## src/rtl/tdma_arbiter_if.sv

```systemverilog
// tdma_arbiter_if: schedule controls, requester ports and forwarded output of the TDMA arbiter.
interface tdma_arbiter_if #(parameter int W = 16, parameter int TW = 16);
    logic          en;
    logic [TW-1:0] slot_len;
    logic          req0;
    logic [W-1:0]  data0;
    logic          req1;
    logic [W-1:0]  data1;
    logic          gnt0;
    logic          gnt1;
    logic          owner;
    logic [TW-1:0] slot_cnt;
    logic          out_valid;
    logic [W-1:0]  out_data;
    modport master (
        output en, slot_len, req0, data0, req1, data1,
        input  gnt0, gnt1, owner, slot_cnt, out_valid, out_data
    );
    modport slave (
        input  en, slot_len, req0, data0, req1, data1,
        output gnt0, gnt1, owner, slot_cnt, out_valid, out_data
    );
endinterface

```

## src/rtl/tdma_arbiter.sv

```systemverilog
// tdma_arbiter: two-domain fixed-slot TDMA arbiter; slot timing never depends on requests.
module tdma_arbiter #(
    parameter int W  = 16,
    parameter int TW = 16
) (
    input logic           clk,
    input logic           rst_n,
    tdma_arbiter_if.slave bus
);
    typedef enum logic [1:0] {IDLE, SLOT0, SLOT1} state_t;
    state_t        state_q, state_d;
    logic          owner_q, owner_d;
    logic [TW-1:0] slot_cnt_q, slot_cnt_d, len_m1;
    logic          out_valid_q, out_valid_d;
    logic [W-1:0]  out_data_q, out_data_d;
    logic          boundary, gnt0, gnt1;
    always_comb begin
        len_m1      = (bus.slot_len < TW'(2)) ? TW'(1) : bus.slot_len - TW'(1);
        boundary    = slot_cnt_q == '0;
        gnt0        = (state_q == SLOT0) && bus.req0 && !boundary;
        gnt1        = (state_q == SLOT1) && bus.req1 && !boundary;
        state_d     = state_q;
        owner_d     = owner_q;
        slot_cnt_d  = slot_cnt_q;
        // the boundary cycle is a dead cycle that also decides the next slot
        if (state_q == IDLE) begin
            if (bus.en) begin
                state_d    = SLOT0;
                owner_d    = 1'b0;
                slot_cnt_d = len_m1;
            end
        end else if (!boundary) begin
            slot_cnt_d = slot_cnt_q - TW'(1);
        end else if (bus.en) begin
            state_d    = (state_q == SLOT0) ? SLOT1 : SLOT0;
            owner_d    = ~owner_q;
            slot_cnt_d = len_m1;
        end else begin
            state_d    = IDLE;
            owner_d    = 1'b0;
            slot_cnt_d = '0;
        end
        out_valid_d = gnt0 | gnt1;
        out_data_d  = gnt0 ? bus.data0 : gnt1 ? bus.data1 : out_data_q;
    end
    always_ff @(posedge clk or negedge rst_n) begin
        if (!rst_n) begin
            state_q     <= IDLE;
            owner_q     <= 1'b0;
            slot_cnt_q  <= '0;
            out_valid_q <= 1'b0;
            out_data_q  <= '0;
        end else begin
            state_q     <= state_d;
            owner_q     <= owner_d;
            slot_cnt_q  <= slot_cnt_d;
            out_valid_q <= out_valid_d;
            out_data_q  <= out_data_d;
        end
    end
    assign bus.gnt0      = gnt0;
    assign bus.gnt1      = gnt1;
    assign bus.owner     = owner_q;
    assign bus.slot_cnt  = slot_cnt_q;
    assign bus.out_valid = out_valid_q;
    assign bus.out_data  = out_data_q;
endmodule

```

## src/flat_wrapper.sv

```systemverilog
// flat-port wrapper written by rule: the top's interface ports become plain ports
module tdma_arbiter_flat 
#(
    parameter int W  = 16,
    parameter int TW = 16
)
  (clk, rst_n, bus_en, bus_slot_len, bus_req0, bus_data0, bus_req1, bus_data1, bus_gnt0, bus_gnt1, bus_owner, bus_slot_cnt, bus_out_valid, bus_out_data);
  tdma_arbiter_if #(.W(W), .TW(TW)) bus_i ();
  input logic clk;
  input logic rst_n;
  input wire logic [$bits(bus_i.en)-1:0] bus_en;
  input wire logic [$bits(bus_i.slot_len)-1:0] bus_slot_len;
  input wire logic [$bits(bus_i.req0)-1:0] bus_req0;
  input wire logic [$bits(bus_i.data0)-1:0] bus_data0;
  input wire logic [$bits(bus_i.req1)-1:0] bus_req1;
  input wire logic [$bits(bus_i.data1)-1:0] bus_data1;
  output wire logic [$bits(bus_i.gnt0)-1:0] bus_gnt0;
  output wire logic [$bits(bus_i.gnt1)-1:0] bus_gnt1;
  output wire logic [$bits(bus_i.owner)-1:0] bus_owner;
  output wire logic [$bits(bus_i.slot_cnt)-1:0] bus_slot_cnt;
  output wire logic [$bits(bus_i.out_valid)-1:0] bus_out_valid;
  output wire logic [$bits(bus_i.out_data)-1:0] bus_out_data;
  assign bus_i.en = bus_en;
  assign bus_i.slot_len = bus_slot_len;
  assign bus_i.req0 = bus_req0;
  assign bus_i.data0 = bus_data0;
  assign bus_i.req1 = bus_req1;
  assign bus_i.data1 = bus_data1;
  assign bus_gnt0 = bus_i.gnt0;
  assign bus_gnt1 = bus_i.gnt1;
  assign bus_owner = bus_i.owner;
  assign bus_slot_cnt = bus_i.slot_cnt;
  assign bus_out_valid = bus_i.out_valid;
  assign bus_out_data = bus_i.out_data;
  tdma_arbiter #(.W(W), .TW(TW)) u_core (.clk(clk), .rst_n(rst_n), .bus(bus_i));
endmodule
```

## config.mk

```make
export PLATFORM = asap7
export DESIGN_NAME = tdma_arbiter_flat
export DESIGN_NICKNAME = d
export VERILOG_FILES = /design/src/rtl/tdma_arbiter_if.sv /design/src/rtl/tdma_arbiter.sv /design/src/flat_wrapper.sv
export SDC_FILE = /design/constraint.sdc
export NUM_CORES = 1
export LEC_CHECK = 0
export BUFFER_PORTS_ARGS = -buffer_cell BUFx4_ASAP7_75t_R
export CAP_MARGIN = 0
export CELL_PAD_IN_SITES_DETAIL_PLACEMENT = 1
export CELL_PAD_IN_SITES_GLOBAL_PLACEMENT = 2
export CORE_MARGIN = 0.75
export CORE_UTILIZATION = 33
export CORNER = BC
export CTS_CLUSTER_SIZE = 24
export DETAILED_ROUTE_END_ITERATION = 10
export GPL_TIMING_DRIVEN = 0
export PLACE_DENSITY_LB_ADDON = 0.1
export SYNTH_ARGS = -nofsm -noshare
export SYNTH_HDL_FRONTEND = slang
export SYNTH_SLANG_ARGS = --single-unit
```

## constraint.sdc

```tcl
# times in ps, capacitances in fF
create_clock -name clk -period 300 [get_ports clk]
set_input_delay 60 -clock clk [delete_from_list [all_inputs] [get_ports clk]]
set_output_delay 60 -clock clk [all_outputs]
set_load 1 [all_outputs]
```

[After elaboration in Yosys (flattened, before gate mapping)]
Cells that the tools add are included.
Operators by class
  add/sub/neg operators: 2
  multipliers: 0
  div/mod/pow operators: 0
  $lt $le $gt $ge: 1
  equality and inequality tests: 3
  shift-type cells: 0
  mux-type cells: 16
  bitwise gates (word level): 2
  reduce and logical (&&, ||, !) cells: 10
Operators by type and width (count)
  16-bit 2-to-1 mux: 7
  16-bit by 1-bit subtractor with 16-bit output, second input constant: 2
  16-bit logical NOT: 1
  16-bit by 2-bit less-than comparator with 1-bit output, second input constant: 1
  2-bit 2-to-1 mux: 5
  1-bit logical AND: 4
  1-bit 2-to-1 mux: 4
  2-bit nonzero test: 2
  2-bit by 1-bit == test with 1-bit output, second input constant: 1
  2-bit == test, second input constant: 1
  2-bit logical NOT: 1
  2-bit inequality test, second input constant: 1
  2-bit AND reduction: 1
  1-bit logical NOT: 1
  1-bit inverter: 1
  1-bit bitwise OR: 1
Word-level totals
  bits in registers: 36
  latch bits: 0
  bits in writable memories: 0
  ROM bits: 0
  input bits: 53
  output and inout bits: 36
  memories kept: 0

[Depth between registers and ports, before layout]
Gate-level depths: netlist of run 1.
  depth in word-level cells: 5
  depth in mapped cells: 8

[Worst setup path before layout of run 1]
Ideal clock, no wire load.
  path type: reg2out
  from: register u_core.slot_cnt_q[0] (netlist: u_core.bus.slot_cnt[0])
  to: output port bus_gnt0
  data arrival time: 175.1 ps
  data required time: 240.0 ps
  path slack: 64.9 ps
  stages on the path, launching flop included: 6
  path buffers: 2
  path through: DFFASRHQNx1 -> AND5x2 -> AND4x2 -> BUFx6f -> NOR2x2 -> BUFx6f
Between the ends
  word-level cells in the longest chain between the ends: 3
Ends and longest elaborated chain
  start: declaration: line tdma_arbiter.sv:13  | logic [TW-1:0] slot_cnt_q, slot_cnt_d, len_m1;
  start signal: assignment: line tdma_arbiter.sv:56  | slot_cnt_q <= slot_cnt_d;
  16-bit logical NOT: line tdma_arbiter.sv:19  | boundary = slot_cnt_q == '0;
  1-bit logical NOT: line tdma_arbiter.sv:20  | gnt0 = (state_q == SLOT0) && bus.req0 && !boundary;
  1-bit logical AND: line tdma_arbiter.sv:20
  end: declaration: line flat_wrapper.sv:17  | output wire logic [$bits(bus_i.gnt0)-1:0] bus_gnt0;
No other way between the ends.

[Final worst setup path of run 1]
  from: register u_core.slot_cnt_q[14] (netlist: u_core.bus.slot_cnt[14])
  to: output port bus_gnt1
Between the ends
  word-level cells in the longest chain between the ends: 3
Ends and longest elaborated chain
  16-bit logical NOT: line tdma_arbiter.sv:19
  1-bit logical NOT: line tdma_arbiter.sv:21  | gnt1 = (state_q == SLOT1) && bus.req1 && !boundary;
  1-bit logical AND: line tdma_arbiter.sv:21
  end: declaration: line flat_wrapper.sv:18  | output wire logic [$bits(bus_i.gnt1)-1:0] bus_gnt1;
No other way between the ends.

==> reports/metrics.csv, run 1 <==
metric,value,unit
max_slew headroom,0.7746,
CP Class,reg -> out,
CP most frequent cell,BUFx6f,
"commonest non-fill, non-tap cells in the layout","BUFx4 (87), INVx1 (40), DFFASRHQNx1 (36), TIEHIx1 (36), OA21x2 (34)",
synth top area cells,"DFFASRHQNx1 (37%), OA21x2 (9.4%), OR3x1 (6.6%), NAND2x1 (5.4%), XNOR2x2 (4.8%)",
sequential power share,0.453,
internal power,233.8,µW
share of post-route cells with drive strength above 1,0.4390,
Sw Ratio,0.2784,
final wirelength,942,µm
WL M3,468,µm
ys flop type,DFFASRHQNx1,
M2 WL,381,µm
RSZ-0062 raised after global routing,no,
core box area,108.0,µm²
DR WL/cell,1.876,µm
CTS Buf Count,5,
"area leader, netlist",DFFASRHQNx1,
M4 wire length,51,µm
end of the worst register-to-register path,u_core.bus.slot_cnt[12],
ANT cells,0,
crit-path cells,AND4x1 -> AND4x2 -> BUFx6f -> BUFx6f -> NOR2x1 -> BUFx4,
switching pwr,90.22,µW
Rows,38,
Max Clock Freq,3449,MHz
worst reg2reg startpoint,u_core.bus.slot_cnt[14],
slew at the pin with the worst max-slew slack,72.12,ps
Die X-Extent,12.08,µm
"Clk pin slew, worst setup/hold paths",26,ps
crit share post-route,0.9665,
non-filler cells in the finished layout,502,
Tot GR Track Use,0.07992,
Pleak,0.03460,µW
PwrDens,6300,nW/µm²
Post-DP Area,49.57,µm²
Starting Density,0.3420,
worst vdd ir,2.760,mV
crit path max fanout,10,
crit path DAT,230,ps
slowest CP cell,DFFASRHQNx1,
H-tree Lvls,2,
min Tclk post-route,289.9,ps
post-route ant nets,0,
Routability Congestion,0.5325,
worst min-delay path class,in -> async,
"Setup violations, final",0,
Cell variety after synth,33,
Pre-Repair DR Iteration Count,2,
WP data required,240,ps
share of Yosys cell area claimed by the top area cell type,0.3694,
CTS sink count,36,
I/O pin count,89,
Layout area overhead,39.23,%
post-synthesis sequential area ratio,0.3694,
Nets,478,
worst r2r path cells,7,
FF-to-FF setup slack,67,ps
CTS tree,built,
Yosys warning count,1,
max-cap violation count,0,
# DRC,0,
clock skew,3.777,ps
total grt overflow,0,
largest net degree at the start of global routing,37,
Vias/cell,6.261,
vias in the first global route,3219,
Tot Pwr,324.1,µW
setup TNS,0,ps
area of the die,145.9,µm²
CTS root buf,BUFx2,
Async SR Flop Fraction,1.000,
Final Hold Viols,0,
cts hold-fix bufs,0,
Avg Inst Size Synth,0.1306,µm²
clock share of power,0.328,
First DRT Iteration DRCs,52,
Crit. End Element,output port,
Detail Placement HPWL,723.9,µm
"commonest non-fill, non-tap cell in the layout",BUFx4,
chip height,12.08,µm
"slowest stage delay, CP",57,ps
Comb pwr share,0.218,
dpl cells,481,
deepest clock path buffer count,2,
mapped cell area,36.95,µm²
Worst setup SP type,flip-flop,
port bufs,87,
design area,51.44,µm²
Mapped Cells,283,
status,"finished, final reports clean",
Synth Register Bits,36,
vias,3143,
Clock Latency Late Sink,39,ps
final slew viol count,0,
global-route wire length before repair,1.519,mm
[cells by family after synthesis]
family / count (synthesis) / synth area share
other cells: 1 / 0.001184
compound gates: 85 / 0.2530
flops: 36 / 0.3694
simple gates: 94 / 0.2391
xor+xnor: 11 / 0.04775
buf+inv: 56 / 0.08958
[Yosys cell counts, types with 7 or more instances]
cell type	n
AND3x1	9
AND4x1	7
AO21x1	14
AO32x1	7
BUFx2	9
DFFASRHQNx1	36
INVx1	40
NAND2x1	23
OA21x2	34
OAI21x1	12
OR3x1	28
XNOR2x2	11
[power by group through the flow]
| stage | combinational (µW) | sequential (µW) | clock [µW] |
|---|---|---|---|
| 3_3_place_gp | 70.7 | 151 | 0 |
| 2_1_floorplan | 30.4 | 151 | 0 |
| 6_report | 70.8 | 147 | 106 |
| 4_1_cts | 71.3 | 147 | 108 |
| 5_1_grt | 74.4 | 147 | 114 |
| 3_5_place_dp | 71.1 | 151 | 0 |
[worst max-delay path, delay by kind of cell (launching register included)]
family | cells | cell delay (ps)
DFF | 1 | 57
buffers and inverters | 3 | 56
and+or+nand+nor | 3 | 73
[layout make-up]
type,instances,area (µm²)
Timing Repair Buffer,100,10.02
Inverter,40,1.750
Fill cell,786,56.60
Clock buffer,8,0.6853
Sequential cell,36,13.65
Buffer,16,1.604
Tie cell,36,1.575
Tap cell,76,2.216
Multi-Input combinational cell,190,19.95
[timing repair]
action | 4_1_cts | 5_1_grt
setup buffers | 7 | 6
endpoints found under the setup margin | 2 | 2
pin swaps | 1 | 1
resized for setup | 1 | 1
gates cloned | 0 | 0
[per-stage QoR]
stage               utilization  setup WS (ps)  hold WS [ps]
floorplan                     -          64.91         40.55
global placement         0.4588          26.94         42.77
detailed placement       0.4588          27.41         42.00
CTS                      0.4710          4.542         27.96
global route             0.4761         0.3635         26.06
finish                   0.4761          10.06         27.27
[worst max-delay path by stage]
| stage | cells past startpoint | slack [ps] | start | to |
|---|---|---|---|---|
| finish | 6 | 10 | u_core.bus.slot_cnt[14] | bus_gnt1 |
| global route | 6 | 0.4 | u_core.bus.slot_cnt[11] | bus_gnt0 |
| CTS | 7 | 5 | u_core.bus.slot_cnt[8] | bus_gnt1 |
| detailed placement | 6 | 27 | u_core.bus.slot_cnt[0] | bus_gnt0 |
| global placement | 6 | 27 | u_core.bus.slot_cnt[0] | bus_gnt0 |
| floorplan | 5 | 65 | u_core.bus.slot_cnt[0] | bus_gnt0 |
[state kept, by name, indices dropped and copies added (netlist names)]
name	flops
u_core.bus.out_data	16
u_core.bus.slot_cnt	16
u_core.state_q	2
u_core.bus.out_valid	1
u_core.bus.owner	1
[metal layers]
| layer | vias up | track usage | share of wire |
|---|---|---|---|
| M6 | 0 | 0 | 0 |
| M3 | 142 | 0.1680 | 0.50 |
| M7 | - | 0 | 0 |
| M1 | 1234 | - | - |
| M4 | 52 | 0.01757 | 0.054 |
| M5 | 0 | 0.02686 | 0.042 |
| M2 | 1715 | 0.1762 | 0.40 |
Power figures use the tool's default switching activity.
==> run 2: changes to the inputs <==
ABC_AREA = 1   (was not set)
CORE_UTILIZATION = 34   (was 33)
==> run 2 against run 1 <==
Combinational power rose by 67%. Global-route usage fell by 0.29 points. Clock power rose by 24%. Sequential power barely moved. First-iteration DRC count fell by 50%. Design area rose by 14%. Maximum frequency rose by 2.1%. Critical endpoint unchanged. Sequential share of layout area fell by 3.3 points. Wire length rose by 3.3%. Highest routed layer unchanged. Sequential cell count did not move. Via count rose by 4.0%. Non-clock buffer count rose by 1.
==> reports/metrics.csv, run 2 <==
metric,value,unit
worst min-delay path class,in -> async,
global-route wire length before repair,1.597,mm
Worst setup SP type,flip-flop,
area of the die,162.9,µm²
Tot GR Track Use,0.07699,
Post-DP Area,56.05,µm²
worst vdd ir,4.017,mV
Async SR Flop Fraction,1.000,
"Clk pin slew, worst setup/hold paths",17,ps
crit path DAT,224,ps
Cell variety after synth,29,
Layout area overhead,36.23,%
deepest clock path buffer count,2,
Final Hold Viols,0,
post-route ant nets,0,
RSZ-0062 raised after global routing,no,
Pre-Repair DR Iteration Count,4,
cts hold-fix bufs,0,
WP data required,240,ps
Clock Latency Late Sink,42,ps
worst r2r path cells,10,
"commonest non-fill, non-tap cell in the layout",BUFx4,
final wirelength,973,µm
largest net degree at the start of global routing,37,
clock skew,2.764,ps
ys flop type,DFFASRHQNx1,
Routability Congestion,0.5510,
Nets,543,
final slew viol count,0,
fin util,0.4727,
M2 WL,398,µm
share of post-route cells with drive strength above 1,0.3898,
chip height,12.76,µm
crit path max fanout,5,
port bufs,88,
I/O pin count,89,
max-cap violation count,0,
Die X-Extent,12.76,µm
synth cell count leaders,"NAND2x1 (59), INVx1 (56), DFFASRHQNx1 (36)",
leading cell type by number of instances after synthesis,NAND2x1,
synth top area cells,"DFFASRHQNx1 (32%), NAND2x1 (12%), NAND2x2 (7.4%), INVx1 (5.7%), OAI21x1 (5.7%)",
status,"finished, final reports clean",
Vias/cell,5.717,
"Setup violations, final",0,
FF-to-FF setup slack,71,ps
mapped cell area,43.14,µm²
H-tree Lvls,2,
share of Yosys cell area claimed by the top area cell type,0.3163,
CTS sink count,36,
Pleak,0.03726,µW
PwrDens,6752,nW/µm²
DR WL/cell,1.701,µm
Max Clock Freq,3521,MHz
"area leader, netlist",DFFASRHQNx1,
design area,58.77,µm²
# DRC,0,
total grt overflow,0,
First DRT Iteration DRCs,26,
ANT cells,0,
CP Class,reg -> out,
Mapped Cells,340,
core box area,124.3,µm²
post-synthesis sequential area ratio,0.3163,
vias in the first global route,3290,
min Tclk post-route,284.0,ps
crit share post-route,0.9466,
Fillers,888,
slew at the pin with the worst max-slew slack,75.21,ps
vias,3270,
CTS tree,built,
worst reg2reg startpoint,u_core.bus.slot_cnt[11],
CTS root buf,BUFx4,
Crit. End Element,output port,
end of the worst register-to-register path,u_core.bus.out_data[9],
Synth Register Bits,36,
"commonest non-fill, non-tap cells in the layout","BUFx4 (93), NAND2x1 (58), INVx1 (56)",
CTS Buf Count,5,
Yosys warning count,1,
Rows,41,
WL M3,491,µm
Avg Inst Size Synth,0.1269,µm²
M4 wire length,53,µm
Starting Density,0.3470,
Detail Placement HPWL,778.6,µm
max_slew headroom,0.7650,
[run 2: cell types whose count changed after synthesis, moves of 9 or more]
cell	change
AND3x1	+9
AO21x1	-9
AOI21x1	+16
AOI22x1	+14
INVx1	+16
NAND2x1	+36
NAND2x2	+22
NOR2x1	+20
OA21x2	-23
OAI21x1	+9
OR3x1	-26
XOR2x2	+13
[run 2: cells by family (layout without fill, tap and decap cells)]
| family | count (synthesis) | after routing | synth area share |
|---|---|---|---|
| XOR/XNOR | 17 | 17 | 0.06320 |
| buffers and inverters | 68 | 183 | 0.08381 |
| AND/OR/NAND/NOR | 145 | 145 | 0.3342 |
| flip-flops | 36 | 36 | 0.3163 |
| AO/OA/AOI/OAI | 73 | 73 | 0.2014 |
| other | 1 | 36 | 0.001014 |
[run 2: critical path, stage by stage, from the launching register on]
cell	delay, ps
DFFASRHQNx1	54
NAND2x1	19
NOR2x2	12
NAND2x1	16
NOR2x2	15
INVx3	11
NAND2x2	13
INVx2	10
BUFx6f	12
BUFx4	16
[run 2: final cells by class]
| cell class | instances | area [µm²] | area share |
|---|---|---|---|
| Multi-Input combinational cell | 235 | 25.95 | 0.4416 |
| Timing Repair Buffer | 109 | 10.82 | 0.1841 |
| Buffer | 8 | 0.8456 | 0.01439 |
| Inverter | 59 | 2.683 | 0.04565 |
| Tap cell | 82 | 2.391 | 0.04068 |
| Tie cell | 36 | 1.575 | 0.02679 |
| Clock buffer | 7 | 0.8602 | 0.01464 |
| Sequential cell | 36 | 13.65 | 0.2322 |
[run 2: repair_timing]
item / in CTS / in global routing
pin swaps: 7 / 6
endpoints found under the setup margin: 2 / 1
cloned: 0 / 0
setup buffers: 10 / 11
resized for setup: 3 / 1
[run 2: stage by stage]
| stage | std cells | setup TNS [ps] | power, µW | hold WS [ps] | worst slack, ps |
|---|---|---|---|---|---|
| floorplan | 375 | 0 | 212.6 | 43.10 | 47.82 |
| finish | 572 | 0 | 396.8 | 26.59 | 16.02 |
| CTS | 561 | -2.835 | 399.2 | 27.80 | -2.835 |
| global placement | 545 | 0 | 266.9 | 49.26 | 9.191 |
| global route | 572 | 0 | 411.8 | 26.17 | 6.753 |
| detailed placement | 545 | 0 | 267.9 | 50.22 | 7.315 |
[run 2: worst max path at each step]
| stage | start | endpoint | slack (ps) | cells after the start |
|---|---|---|---|---|
| floorplan | u_core.bus.slot_cnt[0] | bus_gnt1 | 48 | 8 |
| global placement | u_core.bus.slot_cnt[0] | bus_gnt1 | 9 | 9 |
| finish | u_core.bus.slot_cnt[11] | bus_gnt1 | 16 | 9 |
| detailed placement | u_core.bus.slot_cnt[0] | bus_gnt1 | 7 | 9 |
| global route | u_core.bus.slot_cnt[1] | bus_gnt1 | 7 | 9 |
| CTS | u_core.bus.slot_cnt[8] | bus_gnt1 | -3 | 9 |
[run 2: metal layers]
| metal | track usage | part of all wire |
|---|---|---|
| M2 | 0.1670 | 0.41 |
| M3 | 0.1644 | 0.50 |
| M4 | 0.02002 | 0.054 |
| M5 | 0.02271 | 0.030 |
| M6 | 0 | 0 |
| M7 | 0 | 0 |
[run 2: where the power goes]
group | switching (µW) | internal (µW)
Clock | 61.4 | 69.8
Combinational | 56.9 | 61.3
Sequential | 3.37 | 144
==> run 3: changes to the inputs <==
CORE_ASPECT_RATIO = 0.6   (was not set)
GPL_TIMING_DRIVEN = not set   (was 0)
==> run 3 against run 2 <==
Clock skew up 0.36 ps. Combinational power is essentially flat. Utilization down 1.8 points. Sequential share of layout area increased by 0.67 points. First-iteration DRC count rose by 27%. Critical path type unchanged. Critical endpoint unchanged.
==> reports/metrics.csv, run 3 (synthesized netlist as in run 2, its figures left out) <==
metric,value,unit
final slew viol count,0,
vias in the first global route,3241,
Tot Pwr,398.3,µW
PwrDens,6973,nW/µm²
Pleak,0.03627,µW
crit share post-route,0.9696,
clock skew,3.120,ps
core box area,125.5,µm²
Detail Placement HPWL,854.7,µm
H-tree Lvls,2,
CTS root buf,BUFx4,
clock share of power,0.342,
port bufs,88,
max_slew headroom,0.7540,
ANT cells,0,
status,"finished, final reports clean",
total grt overflow,0,
Routability Congestion,0.5690,
deepest clock path buffer count,2,
CTS sink count,36,
DR WL/cell,1.910,µm
sequential power share,0.370,
Final Hold Viols,0,
Starting Density,0.3437,
Nets,533,
global-route wire length before repair,1.618,mm
"commonest non-fill, non-tap cells in the layout","BUFx4 (93), NAND2x1 (59), INVx1 (56)",
Vias/cell,6.149,
chip height,10.23,µm
worst vdd ir,2.363,mV
RSZ-0062 raised after global routing,no,
slew at the pin with the worst max-slew slack,78.72,ps
crit path max fanout,5,
crit path DAT,231,ps
"Clk pin slew, worst setup/hold paths",19,ps
design area,57.12,µm²
Die X-Extent,16.04,µm
CP Class,reg -> out,
Tot GR Track Use,0.08046,
CTS Buf Count,5,
Clock Latency Late Sink,43,ps
post-CTS resize count,0,
I/O pin count,89,
"slowest stage delay, CP",56,ps
Sw Ratio,0.3262,
max-cap violation count,0,
Post-DP Area,55.08,µm²
Comb pwr share,0.288,
post-route ant nets,0,
share of post-route cells with drive strength above 1,0.3742,
final wirelength,1.041,mm
worst min-delay path class,in -> async,
Max Clock Freq,3438,MHz
fin util,0.4552,
First DRT Iteration DRCs,33,
slowest CP cell,DFFASRHQNx1,
largest net degree at the start of global routing,37,
Worst setup SP type,flip-flop,
crit-path cells,NAND2x1 -> NOR2x1 -> NAND2x2 -> NOR2x2 -> INVx3 -> NAND2x1 -> INVx2 -> BUFx4,
Rows,32,
CP most frequent cell,NAND2x1,
# DRC,0,
Fillers,862,
CTS tree,built,
"Setup violations, final",0,
min Tclk post-route,290.9,ps
Layout area overhead,32.41,%
WP data required,240,ps
area of the die,164.0,µm²
internal power,268.4,µW
switching pwr,129.9,µW
Crit. End Element,output port,
"commonest non-fill, non-tap cell in the layout",BUFx4,
setup TNS,0,ps
Pre-Repair DR Iteration Count,4,
vias,3351,
run 3: changes by cell type in the layout (fill, tap and decap cells not counted), moves of 2 or more:
cell   before  now
BUFx2       6    0
BUFx3      21   19
BUFx8       2    0
INVx3       1    3
run 3: path summary, 6_finish.rpt:
kind | to | startpoint | cells after the start | slack (ps)
worst min register to register | u_core.bus.out_data[4] | u_core.bus.out_data[4] | 3 | 50
worst max-delay path | bus_gnt1 | u_core.bus.slot_cnt[4] | 8 | 9
worst max register to register | u_core.bus.out_data[8] | u_core.bus.slot_cnt[4] | 10 | 62
worst min-delay path | u_core.bus.out_data[0] | rst_n | 1 | 24
min in group clk | u_core.bus.out_data[4] | bus_data0[4] | 3 | 31
max in group asynchronous | u_core.bus.slot_cnt[3] | rst_n | 1 | 254
run 3: power by group through the flow:
stage               logic (µW)  clock network (µW)  registers, µW
floorplan                 61.5                   0            151
CTS                        115                 139            148
global placement           115                   0            151
global route               120                 145            148
finish                     115                 136            147
detailed placement         115                   0            152
run 3: routing by layer:
| metal | vias up | wire length [µm] | GRT usage |
|---|---|---|---|
| M3 | 162 | 431 | 0.1380 |
| M4 | 62 | 75 | 0.02327 |
| M5 | 0 | 38 | 0.02341 |
| M1 | 1315 | - | - |
| M6 | 0 | 0 | 0 |
| M7 | - | 0 | 0 |
| M2 | 1812 | 496 | 0.2080 |
run 3: critical path, delay by kind of cell (launching register included):
kind,cells,cell delay (ps)
buf+inv,3,38
simple gates,5,91
flops,1,56
run 3: final cells by class:
| type | count | area, µm² | area share |
|---|---|---|---|
| multi-input combinational | 235 | 25.84 | 0.4523 |
| clock inverter | 2 | 0.1604 | 0.002808 |
| tie | 36 | 1.575 | 0.02757 |
| clock buffer | 6 | 0.7436 | 0.01302 |
| inverter | 59 | 2.654 | 0.04645 |
| tap | 64 | 1.866 | 0.03267 |
| sequential | 36 | 13.65 | 0.2389 |
| timing repair buffer | 107 | 10.64 | 0.1863 |
run 3: what timing repair did:
action	in CTS	in global routing
hold buffers	0	0
setup buffers	1	12
endpoints found under the setup margin	1	2
pin swaps	0	4
run 3: through the flow:
stage	instances	hold slack, ps	setup WS (ps)
after floorplan	375	43.10	47.82
after global placement	524	49.80	48.82
after detailed placement	524	50.23	45.83
after CTS	533	25.49	0.003497
after global routing	545	22.59	0.1533
final	545	23.71	9.116
